$ cat src/rtl/plab4_net_router_domain_sched.sv
// Two-domain scheduler sharing one router input port's path to the switch arbiters.
// Define PLAB4_NET_DOMAIN_SCHED_TDM_EN for strict time-division slots instead of bounded-burst round-robin.
module plab4_net_router_domain_sched #(
    parameter int p_max_burst   = 4,
    parameter int p_slot_cycles = 8
) (
    input  logic       clk,
    input  logic       reset,
    input  logic [2:0] reqs_d1,
    input  logic [2:0] reqs_d2,
    input  logic [2:0] grants,
    output logic [2:0] reqs,
    output logic       domain,
    output logic [2:0] grants_d1,
    output logic [2:0] grants_d2,
    output logic       xfer
);

    // Out-of-range configurations elaborate an empty marker block so they are easy to spot.
    if (p_max_burst < 1 || p_max_burst > 255 || p_slot_cycles < 1) begin : g_bad_cfg
    end

    logic sel;

    // Unselected domain's requests are dropped; with no requesters this is naturally 3'b000.
    assign reqs   = sel ? reqs_d2 : reqs_d1;
    assign domain = sel;
    assign xfer   = |(reqs & grants);

    genvar gi;
    generate
        for (gi = 0; gi < 3; gi++) begin : g_steer
            assign grants_d1[gi] = grants[gi] & ~sel;
            assign grants_d2[gi] = grants[gi] &  sel;
        end
    endgenerate

`ifdef PLAB4_NET_DOMAIN_SCHED_TDM_EN

    localparam int c_slot_nbits = (p_slot_cycles > 1) ? $clog2(p_slot_cycles) : 1;
    localparam logic [c_slot_nbits-1:0] c_slot_last = c_slot_nbits'(p_slot_cycles - 1);

    logic                    slot_owner_reg;
    logic [c_slot_nbits-1:0] slot_cnt_reg;

    always_ff @(posedge clk) begin
        if (reset) begin
            slot_owner_reg <= 1'b0;
            slot_cnt_reg   <= '0;
        end else if (slot_cnt_reg == c_slot_last) begin
            slot_owner_reg <= ~slot_owner_reg;
            slot_cnt_reg   <= '0;
        end else begin
            slot_cnt_reg   <= slot_cnt_reg + 1'b1;
        end
    end

    // Request-independent selection closes the timing channel between domains.
    assign sel = slot_owner_reg;

`else

    localparam int c_cnt_nbits = $clog2(p_max_burst + 1);
    localparam logic [c_cnt_nbits-1:0] c_max_burst = c_cnt_nbits'(p_max_burst);

    logic                   owner_reg;
    logic [c_cnt_nbits-1:0] cnt_reg;
    logic                   r1;
    logic                   r2;

    assign r1 = |reqs_d1;
    assign r2 = |reqs_d2;

    always_comb begin
        sel = owner_reg;
        if (r1 && !r2) begin
            sel = 1'b0;
        end else if (r2 && !r1) begin
            sel = 1'b1;
        end else if (r1 && r2 && (cnt_reg >= c_max_burst)) begin
            sel = ~owner_reg;
        end
    end

    always_ff @(posedge clk) begin
        if (reset) begin
            owner_reg <= 1'b0;
            cnt_reg   <= '0;
        end else if (xfer) begin
            if (sel == owner_reg) begin
                if (cnt_reg < c_max_burst) begin
                    cnt_reg <= cnt_reg + 1'b1;
                end
            end else begin
                owner_reg <= sel;
                cnt_reg   <= c_cnt_nbits'(1);
            end
        end else if (!r1 && !r2) begin
            cnt_reg <= '0;
        end
        // A denied request holds owner and cnt so the burst resumes where it stalled.
    end

`endif

endmodule

$ cat config.mk
export PLATFORM = asap7
export DESIGN_NAME = plab4_net_router_domain_sched
export DESIGN_NICKNAME = d
export VERILOG_FILES = /design/src/rtl/plab4_net_router_domain_sched.sv
export SDC_FILE = /design/constraint.sdc
export NUM_CORES = 1
export LEC_CHECK = 0
export BUFFER_PORTS_ARGS = -buffer_cell BUFx2_ASAP7_75t_R
export CAP_MARGIN = 20
export CORE_MARGIN = 1.5
export CORE_UTILIZATION = 45
export CORNER = TC
export CTS_CLUSTER_SIZE = 28
export DETAILED_ROUTE_END_ITERATION = 6
export PLACE_DENSITY = 0.76
export SLEW_MARGIN = 20
export SYNTH_ARGS = -nofsm -noshare
export SYNTH_HDL_FRONTEND = slang
export SYNTH_SLANG_ARGS = --single-unit
$ cat constraint.sdc
# times in ps, capacitances in fF
create_clock -name clk -period 300 [get_ports clk]
set_input_delay 0 -clock clk [delete_from_list [all_inputs] [get_ports clk]]
set_output_delay 0 -clock clk [all_outputs]
set_load 0.5 [all_outputs]
==> run_results.csv, run 1 <==
group,metric,value,unit
sta,hold_viol,0,
critical_path,startpoint_type,"flip-flop",
clocking,clk_pin_slew,9,ps
global_route,overflow,0,
layout,final_core_util,0.647,
power_and_ir_drop,power,0.0834,mW
global_route,grt_pass1_vias,718,
layout,seq_area,1.17,sq um
sta,setup_violations,0,
yosys,synth.distinct_cells,26,
yosys,synthesis.area,8.08,sq um
sta,finClkSkew,1.39,ps
clocking,cts-resized-gates,0,
global_route,track_usage,0.0474,
detailed_routing,firstDrtPassIters,2,
yosys,syn_area_per_cell,0.115,sq um
status,outcome,"finished, final reports clean",
critical_path,path_max_fanout,9,
place,dp_cells,124,
sta,fmax,3370,MHz
layout,antennaDiodeCount,0,
detailed_routing,num_vias,750,
critical_path,cp.required,330,ps
clocking,cts_tree,"built",
clocking,cts_max_level,1,
clocking,cts_made_buffers,3,
sta,fin_ws,3.59,ps
sta,drv_slew,0,
critical_path,cp.arrival,326,ps
sta,post-route-period-util,0.988,
layout,fin_area,11.0,sq um
detailed_routing,ant_nets,0,
place,portBuffers,21,
detailed_routing,wl_per_cell,1.45,um
place,gp_congestion,0.478,
yosys,syn-num-nets,81,
clocking,clock_latency,35,ps
global_route,grt_pass1_wl,316,um
critical_path,worst_setup_path_end_kind,"flip-flop",
layout,nFillCells,100,
job,maxCapViolCount,0,
floorplanning,dieWidth,7.24,um
floorplanning,initial_core_util,0.473,
layout,largest_reg_flops,3,
sta,tightest_slew,49.3,ps
yosys,synthCells,70,
worst_hold_path,min_delay_worst_endpoint,"cnt_reg[2]",
yosys,yosysWarnings,1,
power_and_ir_drop,leakage,9.73,nW
critical_path,timing.rr.start,"owner_reg",
detailed_routing,wirelength,185,um
place,postPlaceCellArea,10.7,sq um
sta,min_period,296,ps
floorplanning,dieArea,52.4,sq um
layout,drive_gt1_frac,0.592,
layout,fin_nets,111,
clocking,cts_max_path_buffers,2,
layout,synthToLayoutAreaGrowth,36.6,%
place,dpl.hpwl,156,um
power_and_ir_drop,p_per_area,7550,nW/um^2
clocking,cts.sinks,4,
critical_path,rr_worst_depth,7,
yosys,synth_seq_cells,4,
yosys,seq_area_frac_synth,0.144,
worst_hold_path,hold_path.startpoint,"reset",
worst_hold_path,whs_path_depth,4,
floorplanning,core_area,17.1,sq um
detailed_routing,dr.first_iter.drc_count,38,
clocking,clockRootBuffer,"BUFx2",
floorplanning,rows,15,
critical_path,reg2reg_slack,4,ps
detailed_routing,via_per_inst,5.86,
place,dp_slack,3.94,ps
layout,multi_input_area,6.24,sq um
sta,rsz0062_at_grt,"yes",
detailed_routing,drc,0,
layout,finalNonFillerCells,128,
floorplanning,io_pins,22,
critical_path,reg2reg_to,"owner_reg",
worst_hold_path,holdCritPathClass,"input port to flip-flop",
critical_path,critPathKind,"flip-flop to flip-flop",
sta,slew_headroom,0.846,
floorplanning,die_h,7.24,um
global_route,grt_max_degree,10,
power_and_ir_drop,peakVddDrop,2.19,mV
## repair_timing
action	in CTS	in global routing
endpoints found under the setup margin	0	1
endpoints found under the hold margin	1	0
setup buffers	0	0
hold buffers	1	0
## final cells by class
cell class / count / area share
timing repair buffer: 28 / 0.198
sequential: 4 / 0.106
tap: 30 / 0.0793
clock buffer: 3 / 0.0198
inverter: 8 / 0.0317
multi-input combinational: 55 / 0.565
## how the worst max path moves through the flow
stage                    start    endpoint  slack, ps
floorplan           cnt_reg[2]  cnt_reg[2]          7
global placement     owner_reg  cnt_reg[1]          7
detailed placement   owner_reg  cnt_reg[1]          4
CTS                  owner_reg   owner_reg          4
global route         owner_reg   owner_reg         -3
finish               owner_reg   owner_reg          4
## worst max-delay path: stages, from the launching register on
cell and delay, ps:
DFFHQNx1 66, XOR2x2 46, AOI21x1 11, OA211x2 32, OR5x1 53, BUFx6f 26, AO21x1 22, OA211x2 34
## power breakdown
group	switching [mW]	internal (mW)	total, mW
Sequential	0.00236	0.0191	0.0215
Combinational	0.0200	0.0253	0.0454
Clock	0.00649	0.0101	0.0165
## logic make-up (layout without fill, tap and decap cells)
group,Yosys count,after routing,share of synthesized area
XOR/XNOR,1,1,0.0199
flip-flops,4,4,0.144
buffers and inverters,11,39,0.0830
AND/OR/NAND/NOR,31,31,0.401
AO/OA/AOI/OAI,23,23,0.352
## stage by stage
stage	TNS, ps	hold WS, ps
floorplan	0	11.2
global placement	0	35.3
detailed placement	0	35.7
CTS	0	14.0
global route	-3.27	14.1
finish	0	15.0
## layer usage
layer  wire length [um]  global-route usage  vias up
M1                    -                   -      312
M2                   64              0.0966      376
M3                   90              0.0933       45
M4                   14              0.0130       17
M5                   14              0.0289        0
M6                    0                   0        0
M7                    0                   0        -
## cells in the final DEF (no fill, tap or decap)
cell type,count
AND2x2,7
AND3x1,7
AND4x1,4
AO211x2,1
AO21x1,3
AO22x2,1
AOI211x1,1
AOI21x1,2
AOI22x1,1
BUFx2,25
BUFx3,5
BUFx6f,1
DFFHQNx1,4
INVx1,8
NAND2x1,2
NOR2x1,2
NOR3x1,3
NOR3x2,1
OA211x2,6
OA21x2,6
OA31x2,1
OAI21x1,1
OR2x2,2
OR3x1,1
OR3x2,1
OR5x1,1
XOR2x2,1
## cells in the mapped netlist
library cell | n | area share
AOI22x1 | 1 | 0.018
OR3x2 | 1 | 0.013
OA211x2 | 6 | 0.087
NOR3x2 | 1 | 0.036
AND2x2 | 7 | 0.076
AO22x2 | 1 | 0.018
AND3x1 | 7 | 0.076
AO211x2 | 1 | 0.029
OR2x2 | 2 | 0.022
OR5x1 | 1 | 0.014
OAI21x1 | 1 | 0.014
AO21x1 | 3 | 0.032
NOR2x1 | 2 | 0.022
OA31x2 | 1 | 0.027
AOI21x1 | 2 | 0.029
XOR2x2 | 1 | 0.020
OA21x2 | 6 | 0.076
AOI211x1 | 1 | 0.022
INVx1 | 8 | 0.043
BUFx6f | 1 | 0.018
DFFHQNx1 | 4 | 0.14
NAND2x1 | 2 | 0.022
BUFx3 | 2 | 0.022
OR3x1 | 1 | 0.011
NOR3x1 | 3 | 0.060
AND4x1 | 4 | 0.051
No activity file was read; power rests on OpenSTA's default activity.
==> inputs of run 2 (changes only) <==
--- a/config.mk
+++ b/config.mk
@@ -13,6 +13,7 @@
 export CTS_CLUSTER_SIZE = 28
 export DETAILED_ROUTE_END_ITERATION = 6
 export PLACE_DENSITY = 0.76
+export RECOVER_POWER = 100
 export SLEW_MARGIN = 20
 export SYNTH_ARGS = -nofsm -noshare
 export SYNTH_HDL_FRONTEND = slang
==> run_results.csv, run 2 (synthesized netlist as in run 1, its figures left out) <==
group,metric,value,unit
status,outcome,"finished, final reports clean",
sta,fmax,3370,MHz
critical_path,critPathKind,"flip-flop to flip-flop",
power_and_ir_drop,p_sw,0.0289,mW
floorplanning,die_h,7.24,um
floorplanning,dieArea,52.4,sq um
clocking,clock_latency,35,ps
place,postPlaceCellArea,10.7,sq um
critical_path,reg2reg_slack,4,ps
critical_path,startpoint_type,"flip-flop",
power_and_ir_drop,swShare,0.347,
power_and_ir_drop,seqPwrFrac,0.258,
clocking,clockRootBuffer,"BUFx2",
floorplanning,io_pins,22,
clocking,cts_max_level,1,
detailed_routing,dr.first_iter.drc_count,38,
critical_path,worst_setup_path_end_kind,"flip-flop",
sta,setup_violations,0,
detailed_routing,via_per_inst,5.85,
global_route,grt_max_degree,10,
place,dp_slack,3.94,ps
sta,finClkSkew,1.39,ps
sta,min_period,296,ps
layout,drive_gt1_frac,0.592,
job,maxCapViolCount,0,
detailed_routing,wl_per_cell,1.45,um
power_and_ir_drop,clkPwrFrac,0.199,
place,gp_congestion,0.478,
clocking,cts_max_path_buffers,2,
power_and_ir_drop,p_per_area,7540,nW/um^2
detailed_routing,num_vias,749,
layout,final_cell_mix,"BUFx2, INVx1, AND2x2, AND3x1",
place,portBuffers,21,
global_route,overflow,0,
layout,antennaDiodeCount,0,
detailed_routing,drc,0,
global_route,grt_pass1_wl,316,um
detailed_routing,wl_m3,90,um
sta,post-route-period-util,0.988,
detailed_routing,wl_m2,64,um
sta,fin_ws,3.59,ps
floorplanning,core_area,17.1,sq um
layout,final_common_cell,"BUFx2",
clocking,cts_made_buffers,3,
layout,nFillCells,100,
critical_path,path_max_fanout,9,
floorplanning,initial_core_util,0.473,
layout,fin_area,11.0,sq um
critical_path,cp.arrival,326,ps
global_route,grt_pass1_vias,718,
sta,rsz0062_at_grt,"yes",
layout,final_core_util,0.646,
place,dpl.hpwl,156,um
worst_hold_path,holdCritPathClass,"input port to flip-flop",
clocking,cts_tree,"built",
global_route,track_usage,0.0474,
layout,fin_nets,111,
sta,drv_slew,0,
clocking,clk_pin_slew,9,ps
layout,largest_reg_flops,3,
detailed_routing,wirelength,185,um
power_and_ir_drop,p_int,0.0543,mW
sta,tightest_slew,49.3,ps
detailed_routing,route.m4.wl,14,um
power_and_ir_drop,leakage,9.68,nW
critical_path,cp.required,330,ps
clocking,cts.sinks,4,
sta,tns,0,ps
floorplanning,rows,15,
sta,hold_viol,0,
floorplanning,dieWidth,7.24,um
detailed_routing,ant_nets,0,
layout,synthToLayoutAreaGrowth,36.5,%
sta,slew_headroom,0.846,
power_and_ir_drop,pwr-share-comb,0.543,
detailed_routing,firstDrtPassIters,2,
clocking,cts-resized-gates,0,
power_and_ir_drop,peakVddDrop,2.19,mV
run 2: routing by layer:
layer  up-vias  global-route usage  share of wire
M7           -                   0              0
M6           0                   0              0
M5           0              0.0289          0.076
M4          17              0.0130          0.076
M3          45              0.0933           0.49
M2         375              0.0966           0.35
M1         312                   -              -
run 2: area by class of cell:
type                    count  area (sq um)  share of cell area
inverters                   8         0.350              0.0317
clock buffers               3         0.219              0.0198
multi-input cells          55          6.24               0.566
repair buffers             28          2.17               0.197
well taps                  30         0.875              0.0794
flip-flops and latches      4          1.17               0.106
run 2: metrics by stage:
stage                     hold WS, ps  power (mW)  std cells
after floorplan                  11.2      0.0527         70
after global placement           35.3      0.0666        124
after detailed placement         35.7      0.0669        124
after CTS                        14.0      0.0840        128
after global routing             14.1      0.0869        128
final                            15.0      0.0831        128
run 2: worst paths after layout:
kind               from    endpoint  depth (start not counted)
max           owner_reg   owner_reg                          7
max reg2reg   owner_reg   owner_reg                          7
min reg2reg  cnt_reg[1]  cnt_reg[1]                          2
min               reset  cnt_reg[2]                          4
run 2: timing repair:
action                                  CTS  global route
endpoints found under the setup margin    0             1
hold buffers                              1             0
endpoints found under the hold margin     1             0
setup buffers                             0             0
run 2: worst max-delay path, cell delays in order, from the launching register on:
cell and delay (ps):
DFFHQNx1 66, XOR2x2 46, AOI21x1 11, OA211x2 32
OR5x1 53, BUFx6f 26, AO21x1 22, OA211x2 34
run 2: power groups by stage:
stage	clock network [mW]	logic, mW	registers [mW]
6_report	0.0165	0.0451	0.0215
5_1_grt	0.0178	0.0475	0.0216
4_1_cts	0.0168	0.0457	0.0215
3_5_place_dp	0	0.0452	0.0217
3_3_place_gp	0	0.0449	0.0217
2_1_floorplan	0	0.0318	0.0209
==> inputs of run 3 (changes only) <==
--- a/config.mk
+++ b/config.mk
@@ -12,7 +12,7 @@
 export CORNER = TC
 export CTS_CLUSTER_SIZE = 28
 export DETAILED_ROUTE_END_ITERATION = 6
-export PLACE_DENSITY = 0.76
+export PLACE_DENSITY = 0.73
 export RECOVER_POWER = 100
 export SLEW_MARGIN = 20
 export SYNTH_ARGS = -nofsm -noshare
==> constraint.sdc (replaced) <==
# times in ps, capacitances in fF
create_clock -name clk -period 320 [get_ports clk]
set_input_delay 0 -clock clk [delete_from_list [all_inputs] [get_ports clk]]
set_output_delay 0 -clock clk [all_outputs]
set_load 0.5 [all_outputs]
==> run_results.csv, run 3 (synthesized netlist as in run 1, its figures left out) <==
group,metric,value,unit
critical_path,startpoint_type,"flip-flop",
detailed_routing,firstDrtPassIters,3,
sta,tightest_slew,48.5,ps
power_and_ir_drop,peakVddDrop,2.39,mV
layout,drive_gt1_frac,0.588,
detailed_routing,via_per_inst,5.71,
worst_hold_path,holdCritPathClass,"input port to flip-flop",
sta,rsz0062_at_grt,"no",
clocking,cts_max_path_buffers,2,
critical_path,worst_setup_path_end_kind,"flip-flop",
detailed_routing,wirelength,177,um
critical_path,critPathKind,"flip-flop to flip-flop",
sta,post-route-period-util,0.935,
global_route,grt_pass1_wl,295,um
power_and_ir_drop,p_per_area,7000,nW/um^2
detailed_routing,dr.first_iter.drc_count,8,
layout,seq_area,1.17,sq um
layout,final_core_util,0.638,
place,dpl.hpwl,154,um
clocking,ctsHoldBuffers,1,
global_route,overflow,0,
detailed_routing,ant_nets,0,
critical_path,path_common_cell,"OA211x2",
clocking,cts_setup_buffers,0,
job,maxCapViolCount,0,
layout,final_common_cell,"BUFx2",
power_and_ir_drop,leakage,9.40,nW
place,gp_congestion,0.510,
floorplanning,dieWidth,7.24,um
layout,final_cell_mix,"BUFx2, INVx1, AND2x2, AND3x1",
layout,synthToLayoutAreaGrowth,34.7,%
critical_path,critPathMaxStageDelay,63,ps
floorplanning,io_pins,22,
layout,multi_input_area,6.24,sq um
sta,hold_viol,0,
sta,drv_slew,0,
detailed_routing,num_vias,725,
clocking,clock_latency,34,ps
critical_path,cp_top_family,"compound AO/OA/AOI/OAI gates",
clocking,cts-resized-gates,0,
clocking,clockRootBuffer,"BUFx2",
status,outcome,"finished, final reports clean",
sta,setup_violations,0,
floorplanning,dieArea,52.4,sq um
sta,min_period,299,ps
layout,largest_reg_flops,3,
floorplanning,initial_core_util,0.473,
clocking,clk_pin_slew,10,ps
sta,tns,0,ps
critical_path,path_cells,"XOR2x2 -> OA21x2 -> OA211x2 -> OR5x1 -> BUFx3 -> AO21x1 -> OA211x2",
layout,nFillCells,109,
floorplanning,core_area,17.1,sq um
global_route,grt_pass1_vias,759,
sta,fmax,3340,MHz
critical_path,path_max_fanout,9,
clocking,cts_max_level,1,
critical_path,cp.arrival,328,ps
layout,fin_nets,110,
critical_path,cp_num_buf_inv,1,
critical_path,slowest_stage,"DFFHQNx1",
detailed_routing,drc,0,
sta,slew_headroom,0.849,
place,dp_slack,21.8,ps
clocking,cts.sinks,4,
global_route,track_usage,0.0441,
sta,fin_ws,20.7,ps
place,portBuffers,21,
global_route,grt_max_degree,10,
sta,finClkSkew,1.09,ps
floorplanning,die_h,7.24,um
layout,antennaDiodeCount,0,
clocking,cts_made_buffers,3,
clocking,cts_tree,"built",
critical_path,cp.required,349,ps
floorplanning,rows,15,
detailed_routing,wl_per_cell,1.39,um
[run 3: metal layers]
| metal | wire length, um | part of all wire | track usage |
|---|---|---|---|
| M7 | 0 | 0 | 0 |
| M6 | 0 | 0 | 0 |
| M5 | 21 | 0.12 | 0.0272 |
| M4 | 14 | 0.079 | 0.0178 |
| M3 | 75 | 0.42 | 0.0772 |
| M2 | 65 | 0.37 | 0.0954 |
[run 3: layout make-up]
| type | count | area share |
|---|---|---|
| Tap cell | 30 | 0.0804 |
| Timing Repair Buffer | 27 | 0.186 |
| Sequential cell | 4 | 0.107 |
| Multi-Input combinational cell | 55 | 0.574 |
| Clock buffer | 3 | 0.0201 |
| Inverter | 8 | 0.0322 |
[run 3: report_power, final]
part | internal (mW) | total (mW) | switching [mW]
combinational | 0.0224 | 0.0406 | 0.0182
sequential | 0.0179 | 0.0201 | 0.00215
clock | 0.00941 | 0.0154 | 0.00598
total | 0.0498 | 0.0761 | 0.0263
[run 3: worst reg2reg max path: cells and delay by family (launching register included)]
family	cells	stage delay, ps
flops	1	63
buf+inv	1	30
compound gates	4	111
simple gates	1	50
xor+xnor	1	39
[run 3: path summary, 6_finish.rpt]
| path | endpoint | slack (ps) | from | cells past startpoint |
|---|---|---|---|---|
| max | owner_reg | 21 | cnt_reg[2] | 7 |
| min | cnt_reg[2] | 14 | reset | 4 |
| max reg2reg | owner_reg | 21 | cnt_reg[2] | 7 |
| min reg2reg | cnt_reg[1] | 89 | cnt_reg[1] | 2 |
[run 3: metrics by stage]
| stage | std cells | power, mW | cell area, sq um | hold slack (ps) |
|---|---|---|---|---|
| finish | 127 | 0.0761 | 10.9 | 13.7 |
| global route | 127 | 0.0792 | 10.9 | 15.9 |
| CTS | 127 | 0.0766 | 10.9 | 15.0 |
| detailed placement | 123 | 0.0614 | 10.6 | 36.6 |
| global placement | 123 | 0.0609 | 10.6 | 34.3 |
| floorplan | 70 | 0.0494 | 8.08 | 11.2 |
